<file path="config.mk">
export PLATFORM = asap7
export DESIGN_NAME = alu_operand_entry_flat
export DESIGN_NICKNAME = d
export VERILOG_FILES = /design/src/rtl/alu_operand_entry_if.sv /design/src/rtl/alu_operand_entry.sv /design/src/flat_wrapper.sv
export SDC_FILE = /design/constraint.sdc
export NUM_CORES = 1
export LEC_CHECK = 0
export ABC_AREA = 1
export BUFFER_PORTS_ARGS = -buffer_cell BUFx4_ASAP7_75t_R
export CORE_MARGIN = 1
export CORE_UTILIZATION = 51
export CORNER = BC
export CTS_CLUSTER_DIAMETER = 10
export DETAILED_ROUTE_END_ITERATION = 16
export PLACE_DENSITY_LB_ADDON = 0.25
export SLEW_MARGIN = 25
export SYNTH_ARGS = -nofsm -noshare
export SYNTH_HDL_FRONTEND = slang
export SYNTH_SLANG_ARGS = --single-unit
</file>
<file path="constraint.sdc">
# times in ps, capacitances in fF
create_clock -name CLK -period 215 [get_ports CLK]
set_clock_uncertainty 15 [all_clocks]
set_input_delay 43 -clock CLK [delete_from_list [all_inputs] [get_ports CLK]]
set_output_delay 43 -clock CLK [all_outputs]
set_load 2 [all_outputs]
</file>
<file path="src/rtl/alu_operand_entry_if.sv">
// Operation bus from the operand-entry front end to the ALU wrapper:
// two sign-extended operands and an opcode, offered under valid/ready.
interface alu_operand_entry_if;
   logic [31:0] portA;
   logic [31:0] portB;
   logic [3:0]  aluop;
   logic        op_valid;
   logic        op_ready;

   modport master (
      output portA,
      output portB,
      output aluop,
      output op_valid,
      input  op_ready
   );

   modport slave (
      input  portA,
      input  portB,
      input  aluop,
      input  op_valid,
      output op_ready
   );
endinterface

</file>
<file path="src/rtl/alu_operand_entry.sv">
// Board input front end for the ALU harness: synchronizes and debounces the
// active-low push-buttons, turns presses into one-cycle events, and walks a
// capture sequence (A, B, opcode) before offering the operation on the bus.
module alu_operand_entry #(
   parameter int DEBOUNCE_CYCLES = 16,
   parameter int KEYS            = 4
) (
   input  logic                CLK,
   input  logic                nRST,
   input  logic [KEYS-1:0]     key_n,
   input  logic [17:0]         sw,
   alu_operand_entry_if.master bus,
   output logic [1:0]          state_dbg,
   output logic [KEYS-1:0]     key_evt
);

   localparam int CNT_W = $clog2(DEBOUNCE_CYCLES + 1);
   localparam logic [CNT_W-1:0] CNT_LAST = CNT_W'(DEBOUNCE_CYCLES - 1);

   typedef enum logic [1:0] {
      GET_A  = 2'd0,
      GET_B  = 2'd1,
      GET_OP = 2'd2,
      ISSUE  = 2'd3
   } state_t;

   // Key synchronizer, debounced levels and press events.
   logic [KEYS-1:0]  r_key_s1;
   logic [KEYS-1:0]  r_key_s2;
   logic [KEYS-1:0]  r_key_deb;
   logic [KEYS-1:0]  r_key_evt;
   logic [CNT_W-1:0] r_cnt [KEYS];

   // Switch synchronizer.
   logic [17:0] r_sw_s1;
   logic [17:0] r_sw_s2;

   // Sequencer state and captured operation.
   state_t      r_state;
   state_t      w_state_nxt;
   logic [31:0] r_port_a;
   logic [31:0] r_port_b;
   logic [3:0]  r_aluop;
   logic        r_op_valid;
   logic        w_valid_nxt;
   logic        w_ld_a;
   logic        w_ld_b;
   logic        w_ld_op;

   logic        w_cap;
   logic        w_abt;
   logic [31:0] w_value;
   logic        w_unused;

   assign w_cap    = r_key_evt[0];
   assign w_abt    = r_key_evt[1];
   assign w_value  = {{16{r_sw_s2[16]}}, r_sw_s2[15:0]};
   assign w_unused = r_sw_s2[17];

   // Two-flop synchronizers for keys and switches; keys idle at released (1).
   // NOTE: every clocked process uses non-blocking assignments so that all
   // flops sample the pre-edge values and the two sync stages stay distinct.
   always_ff @(posedge CLK or negedge nRST) begin
      if (!nRST) begin
         r_key_s1 <= '1;
         r_key_s2 <= '1;
         r_sw_s1  <= '0;
         r_sw_s2  <= '0;
      end else begin
         r_key_s1 <= key_n;
         r_key_s2 <= r_key_s1;
         r_sw_s1  <= sw;
         r_sw_s2  <= r_sw_s1;
      end
   end

   // Per-key debounce: count consecutive samples that differ from the
   // accepted level; flip after DEBOUNCE_CYCLES of them and flag a press.
   always_ff @(posedge CLK or negedge nRST) begin
      if (!nRST) begin
         r_key_deb <= '1;
         r_key_evt <= '0;
         for (int i = 0; i < KEYS; i++) begin
            r_cnt[i] <= '0;
         end
      end else begin
         r_key_evt <= '0;
         for (int i = 0; i < KEYS; i++) begin
            if (r_key_s2[i] == r_key_deb[i]) begin
               r_cnt[i] <= '0;
            end else if (r_cnt[i] == CNT_LAST) begin
               r_cnt[i]     <= '0;
               r_key_deb[i] <= r_key_s2[i];
               r_key_evt[i] <= ~r_key_s2[i];
            end else begin
               r_cnt[i] <= r_cnt[i] + CNT_W'(1);
            end
         end
      end
   end

   // Sequencer state register and offered-valid flag.
   always_ff @(posedge CLK or negedge nRST) begin
      if (!nRST) begin
         r_state    <= GET_A;
         r_op_valid <= 1'b0;
      end else begin
         r_state    <= w_state_nxt;
         r_op_valid <= w_valid_nxt;
      end
   end

   // Next-state logic: a completing transfer beats abort, abort beats capture.
   // NOTE: every output of this block is defaulted first so no path through
   // the case leaves a signal unassigned and infers a latch.
   always_comb begin
      w_state_nxt = r_state;
      w_valid_nxt = r_op_valid;
      w_ld_a      = 1'b0;
      w_ld_b      = 1'b0;
      w_ld_op     = 1'b0;
      if (r_state == ISSUE && r_op_valid && bus.op_ready) begin
         w_state_nxt = GET_A;
         w_valid_nxt = 1'b0;
      end else if (w_abt) begin
         w_state_nxt = GET_A;
         w_valid_nxt = 1'b0;
      end else if (w_cap) begin
         case (r_state)
            GET_A: begin
               w_ld_a      = 1'b1;
               w_state_nxt = GET_B;
            end
            GET_B: begin
               w_ld_b      = 1'b1;
               w_state_nxt = GET_OP;
            end
            GET_OP: begin
               w_ld_op     = 1'b1;
               w_state_nxt = ISSUE;
               w_valid_nxt = 1'b1;
            end
            default: ;
         endcase
      end
   end

   // Captured operands and opcode; each changes only on its own capture edge.
   always_ff @(posedge CLK or negedge nRST) begin
      if (!nRST) begin
         r_port_a <= '0;
         r_port_b <= '0;
         r_aluop  <= '0;
      end else begin
         if (w_ld_a)  r_port_a <= w_value;
         if (w_ld_b)  r_port_b <= w_value;
         if (w_ld_op) r_aluop  <= r_sw_s2[3:0];
      end
   end

   assign bus.portA    = r_port_a;
   assign bus.portB    = r_port_b;
   assign bus.aluop    = r_aluop;
   assign bus.op_valid = r_op_valid;
   assign state_dbg    = r_state;
   assign key_evt      = r_key_evt;

endmodule

</file>
<file path="src/flat_wrapper.sv">
// flat-port wrapper written by rule: the top's interface ports become plain ports
module alu_operand_entry_flat 
#(
   parameter int DEBOUNCE_CYCLES = 16,
   parameter int KEYS            = 4
)
  (CLK, nRST, key_n, sw, state_dbg, key_evt, bus_portA, bus_portB, bus_aluop, bus_op_valid, bus_op_ready);
  alu_operand_entry_if bus_i ();
  input  logic CLK;
  input  logic nRST;
  input  logic [KEYS-1:0] key_n;
  input  logic [17:0] sw;
  output logic [1:0] state_dbg;
  output logic [KEYS-1:0] key_evt;
  output wire logic [$bits(bus_i.portA)-1:0] bus_portA;
  output wire logic [$bits(bus_i.portB)-1:0] bus_portB;
  output wire logic [$bits(bus_i.aluop)-1:0] bus_aluop;
  output wire logic [$bits(bus_i.op_valid)-1:0] bus_op_valid;
  input wire logic [$bits(bus_i.op_ready)-1:0] bus_op_ready;
  assign bus_portA = bus_i.portA;
  assign bus_portB = bus_i.portB;
  assign bus_aluop = bus_i.aluop;
  assign bus_op_valid = bus_i.op_valid;
  assign bus_i.op_ready = bus_op_ready;
  alu_operand_entry #(.DEBOUNCE_CYCLES(DEBOUNCE_CYCLES), .KEYS(KEYS)) u_core (.CLK(CLK), .nRST(nRST), .key_n(key_n), .sw(sw), .bus(bus_i), .state_dbg(state_dbg), .key_evt(key_evt));
endmodule
</file>
==> results of run 1 <==
-- registers in the layout, summed over array words and instances, names as in the netlist --
register / flops
u_core.bus.aluop: 4
u_core.bus.op_valid: 1
u_core.bus.portA: 17
u_core.bus.portB: 17
u_core.key_evt: 4
u_core.r_cnt: 20
u_core.r_key_deb: 4
u_core.r_key_s1: 4
u_core.r_key_s2: 4
u_core.r_sw_s1: 17
u_core.r_sw_s2: 17
u_core.state_dbg: 2
-- worst min-delay path by stage --
stage	end	startpoint	depth (start not counted)	slack, ps
floorplan	u_core.r_key_deb[0]	nRST	0	2
finish	u_core.r_cnt[18]	nRST	2	4
CTS	u_core.r_key_s1[1]	key_n[1]	3	3
global route	u_core.r_sw_s1[14]	sw[14]	3	1
global placement	u_core.r_sw_s2[10]	u_core.r_sw_s1[10]	1	16
detailed placement	u_core.r_sw_s2[7]	u_core.r_sw_s1[7]	1	16
-- what timing repair did --
action                     4_1_cts  5_1_grt
gates resized for setup          2        0
hold buffers                    43        0
setup buffers                    1        0
setup endpoints to repair       33        0
hold endpoints to repair        54        0
-- per-stage QoR --
step	setup slack [ps]	cells
6_report	9.59	741
5_1_grt	3.66	741
4_1_cts	8.12	741
3_5_place_dp	27.4	682
3_3_place_gp	29.1	682
2_1_floorplan	39.9	526
-- critical path, stage by stage, from the launching register on --
cell	delay (ps)
DFFASRHQNx1	60
INVx2	16
BUFx4	22
-- where the power goes --
group          internal, mW  switching (mW)
registers             0.537          0.0243
logic                0.0674          0.0863
clock network         0.146           0.236
total                 0.751           0.347
-- cell families after synthesis --
logic type / Yosys count / synth area share [%]
other cells: 1 / 0.0633
simple gates: 121 / 18.8
xor+xnor: 4 / 0.929
flops: 111 / 60.9
buf+inv: 129 / 10.9
compound gates: 50 / 8.32
-- placed cells by master (no fill, tap or decap), types with 3 or more instances in the layout --
cell and instances:
DFFASRHQNx1 111, TIEHIx1 111, BUFx4 107, INVx1 86, BUFx2 46, OAI21x1 39
NAND2x1 33, NAND2x2 28, NOR2x1 27, AND3x1 12, AND2x2 10, AOI21x1 8
BUFx3 7, BUFx6f 6, NAND3x1 5, NOR3x1 5, INVx2 4, XOR2x2 4
AO21x1 3
-- cell type report --
type,count,share of cell area [%]
Multi-Input combinational cell,175,21.8
Clock inverter,2,0.213
Tap cell,84,2.75
Sequential cell,111,47.3
Inverter,91,4.65
Clock buffer,13,1.47
Timing Repair Buffer,154,16.4
Tie cell,111,5.45
-- routing by layer --
layer	up-vias	part of all wire [%]	wire length, um	track usage (%)
M1	1555	-	-	-
M2	2137	35	348	15.2
M3	182	51	509	14.6
M4	56	9.3	93	2.45
M5	0	5.1	51	3.09
M6	0	0	0	0
M7	-	0	0	0
==> summary.md, run 1 <==
| Metric | Value |
|---|---|
| FF+latch area | `42.1 um2` |
| Synth Instances | `416` |
| Die height | `between 10 and 15 um` |
| Remaining Overflow, GRT | `0` |
| Crit path kind | `reg -> out` |
| Pleak | `43.7 nW` |
| Max Clk Rate | `4.87 GHz` |
| Fill cells | `695` |
| Via Count | `3930` |
| Via density | `roughly 5.3` |
| Most common cell in the netlist | `DFFASRHQNx1` |
| Critical Path Start | `u_core.state_dbg[1]` |
| Layout cell share with drive strength beyond 1 | `between 30% and 40%` |
| Leading post-synthesis cells by cell area | `DFFASRHQNx1 (61%), OAI21x1 (6.6%), NAND2x2 (5.9%)` |
| # IOs | `100` |
| Finished Cell Area | `89.0 um2` |
| WL final | `1.00 mm` |
| Share of the synthesized area in the top cell type | `60.9%` |
| Residual DRC count | `0` |
| Final hold viol count | `0` |
| Clock Latency Late Sink | `48 ps` |
| Crit-path max FO | `5` |
| H-tree Lvls | `3` |
| DR WL/cell | `1.35 um` |
| Hold Slack | `~3.6 ps` |
| CTS clk-pin slew, worst paths | `21 ps` |
| HP Class | `in -> async` |
| Yosys top cell by area | `DFFASRHQNx1` |
| Vias in the first global route | `3926` |
| Mapped cell area | `around 69 um2` |
| TritonCTS clock tree | `done` |
| Distinct cells, synth | `22` |
| GR Util All Layers | `7.17%` |
| Yosys warns | `1` |
| Die W | `13.6 um` |
| Design Power | `1.10 mW` |
| Routed Antenna Nets | `0` |
| Register bit total from synthesis | `111` |
| Crit start category | `register` |
| Headroom to the max-slew limit | `66.4%` |
| Area Overhead vs Synth | `28.9%` |
| Syn Area/Cell | `0.166 um2` |
| FF-to-FF End | `u_core.bus.portA[9]` |
| Die ar. | `186 um2` |
| Max_cap viols | `0` |
| Origin of the critical flop-to-flop path | `u_core.key_evt[1]` |
| CP required | `157 ps` |
| Port bufs | `98` |
| CTS buffer count | `9` |
| Setup crit end | `state_dbg[1]` |
| Placer's final routability congestion estimate | `0.522` |
| Nets | `slightly below 700` |
| Starting density of the core | `52.5%` |
| Ys async rst share | `100%` |
| Peak supply drop | `approximately 5000 uV` |
| Power density over the cells | `about 12000 mW/mm2` |
| Worst-Margin Slew | `108 ps` |
| Endpoint class of the critical path | `output port` |
| DRT iter0 DRCs | `99` |
| Sequential fraction of the synthesis area | `60.9%` |
| N_diodes | `0` |
| Reg2reg setup slack | `between 20 and 30 ps` |
| Worst reg2reg path depth | `6` |
| Most used DFF post-synth | `DFFASRHQNx1` |
| Multi-input logic area | `19.4 um2` |
| Arrival time at the worst endpoint | `147 ps` |
| Core Util, Final | `67.6%` |
| Num Clock Sinks | `111` |
| HPWL after detailed placement | `780 um` |
| Row count | `42` |
| Crit share post-route | `95.5%` |
| Commonest cells in the netlist | `DFFASRHQNx1 (111), INVx1 (88), OAI21x1 (39)` |
| Largest net degree at the start of global routing | `50` |
| Area after DPL | `84.3 um2` |
| Maximum clock insertion buffer count | `2` |
| Root Driver | `BUFx4` |
| Status | `completed` |
| First-pass GRT wire length | `approximately 1.7 mm` |
| Setup TNS | `0 ps` |
| Final setup fails | `0` |
| RSZ-0062 raised after global routing | `false` |
| Core area | `132 um2` |
| Tmin final | `slightly above 200 ps` |
| Initial DRT Pass Iterations | `4` |
| Final slew viol count | `0` |
Note: power is estimated with default switching activity, not from simulation.
==> run 2, diff against run 1 <==
--- a/config.mk
+++ b/config.mk
@@ -8,7 +8,7 @@
 export ABC_AREA = 1
 export BUFFER_PORTS_ARGS = -buffer_cell BUFx4_ASAP7_75t_R
 export CORE_MARGIN = 1
-export CORE_UTILIZATION = 51
+export CORE_UTILIZATION = 45
 export CORNER = BC
 export CTS_CLUSTER_DIAMETER = 10
 export DETAILED_ROUTE_END_ITERATION = 16
==> run 2 against run 1 <==
Sequential power hardly changed; sequential share of layout area fell by 0.27 points; worst hold slack got worse by 1.8 ps; critical path depth is the same; global-route usage shrank 0.48 points; maximum frequency shrank 0.49%; register-to-register slack lost 5 ps; clock-buffer cell count rose by 1; critical endpoint is now key_evt[1]; largest cell class unchanged; largest power group unchanged.
==> summary.md, run 2 (same netlist as run 1, synthesis figures left out) <==
| Metric | Value |
|---|---|
| Status | `completed` |
| Port bufs | `about 100` |
| Area Overhead vs Synth | `29.7%` |
| WL final | `1.06 mm` |
| Pleak | `around 44 nW` |
| Clock Latency Late Sink | `49 ps` |
| Endpoint class of the critical path | `output port` |
| First-pass GRT wire length | `1.80 mm` |
| GR Util All Layers | `6.69%` |
| Remaining Overflow, GRT | `0` |
| Arrival time at the worst endpoint | `148 ps` |
| Largest net degree at the start of global routing | `42` |
| DRT iter0 DRCs | `120` |
| RSZ-0062 raised after global routing | `false` |
| CP required | `157 ps` |
| Worst-Margin Slew | `96.6 ps` |
| CTS clk-pin slew, worst paths | `23 ps` |
| Via Count | `between 3000 and 4000` |
| Residual DRC count | `0` |
| Maximum clock insertion buffer count | `2` |
| Die W | `14.4 um` |
| Peak supply drop | `approximately 5000 uV` |
| Root Driver | `BUFx4` |
| Crit start category | `register` |
| Layout cell share with drive strength beyond 1 | `33.4%` |
| HP Class | `in -> async` |
| Final hold viol count | `0` |
| Headroom to the max-slew limit | `a little over two thirds` |
| # IOs | `100` |
| TritonCTS clock tree | `done` |
| Setup TNS | `0 ps` |
| CTS buffer count | `9` |
| Die height | `14.4 um` |
| Core area | `roughly 150 um2` |
| Row count | `45` |
| Finished Cell Area | `89.6 um2` |
| Crit share post-route | `96.0%` |
| Fill cells | `801` |
| Die ar. | `207 um2` |
| Final cell count without fillers | `~750` |
| Dpl cells | `just under 700` |
| H-tree Lvls | `3` |
| Crit-path max FO | `7` |
| Placer's final routability congestion estimate | `0.526` |
| Top reg by flops | `u_core.r_cnt` |
| Most frequent cells in the layout | `DFFASRHQNx1 (111), TIEHIx1 (111), BUFx4 (107), INVx1 (86), BUFx2 (50)` |
| Num Clock Sinks | `111` |
| Area after DPL | `84.4 um2` |
| Max Clk Rate | `4.84 GHz` |
| Power density over the cells | `12500 mW/mm2` |
| Routed Antenna Nets | `0` |
| Initial DRT Pass Iterations | `3` |
| Starting density of the core | `46.2%` |
| Max_cap viols | `0` |
| Via density | `5.28` |
| Final slew viol count | `0` |
| DR WL/cell | `1.41 um` |
| Vias in the first global route | `3876` |
| Tmin final | `a little over 200 ps` |
| Max reg flops | `20` |
| HPWL after detailed placement | `801 um` |
| Nets | `681` |
| N_diodes | `0` |
| Final setup fails | `0` |
| Crit path kind | `reg -> out` |
[run 2: cell count changes in the layout (fill, tap and decap cells not counted), sizes merged]
cell	delta
BUF	+4
[run 2: repair_timing]
action	in CTS	in global routing
setup endpoints to repair	33	1
hold buffers	43	3
gates cloned	0	0
hold endpoints to repair	47	3
setup buffers	1	1
gates resized for setup	2	0
pin swaps	0	0
[run 2: routing by layer]
metal  GRT usage (%)  vias up  wire length (um)
M4              2.24       56                88
M7                 0        -                 0
M2              14.7     2156               402
M3              13.1      192               518
M6                 0        0                 0
M1                 -     1562                 -
M5              2.98        0                49
[run 2: worst paths after layout]
path,startpoint,end,slack [ps],depth (start not counted)
setup / recovery,u_core.key_evt[1],key_evt[1],9,2
hold / removal,nRST,u_core.r_sw_s1[3],2,2
setup reg to reg,u_core.key_evt[1],u_core.bus.portB[6],22,6
hold reg to reg,u_core.r_key_s1[0],u_core.r_key_s2[0],15,1
max in group asynchronous,nRST,u_core.r_cnt[8],117,3
min in group CLK,key_n[1],u_core.r_key_s1[1],3,3
[run 2: metrics by stage]
stage / util (%) / power (mW) / worst slack (ps) / hold slack [ps]
2_1_floorplan: - / 0.662 / 39.9 / 2.21
3_3_place_gp: 56.4 / 0.712 / 26.4 / 15.9
3_5_place_dp: 56.4 / 0.715 / 25.6 / 16.1
4_1_cts: 59.7 / 1.13 / 3.72 / 1.44
5_1_grt: 59.9 / 1.16 / 2.44 / 0.0121
6_report: 59.9 / 1.12 / 8.57 / 1.79
[run 2: critical path, cell delays in order (launching register included)]
cell,delay [ps]
DFFASRHQNx1,62
INVx8,14
BUFx4,22
[run 2: report_power, final]
| group | switching, mW | internal [mW] |
|---|---|---|
| logic | 0.0882 | 0.0704 |
| registers | 0.0240 | 0.537 |
| clock network | 0.242 | 0.161 |
[run 2: final cells by class]
class | count | area (um2) | area share, %
tap | 90 | 2.62 | 2.93
sequential | 111 | 42.1 | 47.0
timing repair buffer | 157 | 14.8 | 16.6
inverter | 91 | 4.14 | 4.62
clock buffer | 14 | 1.44 | 1.61
tie | 111 | 4.86 | 5.42
clock inverter | 2 | 0.175 | 0.195
multi-input combinational | 175 | 19.4 | 21.7
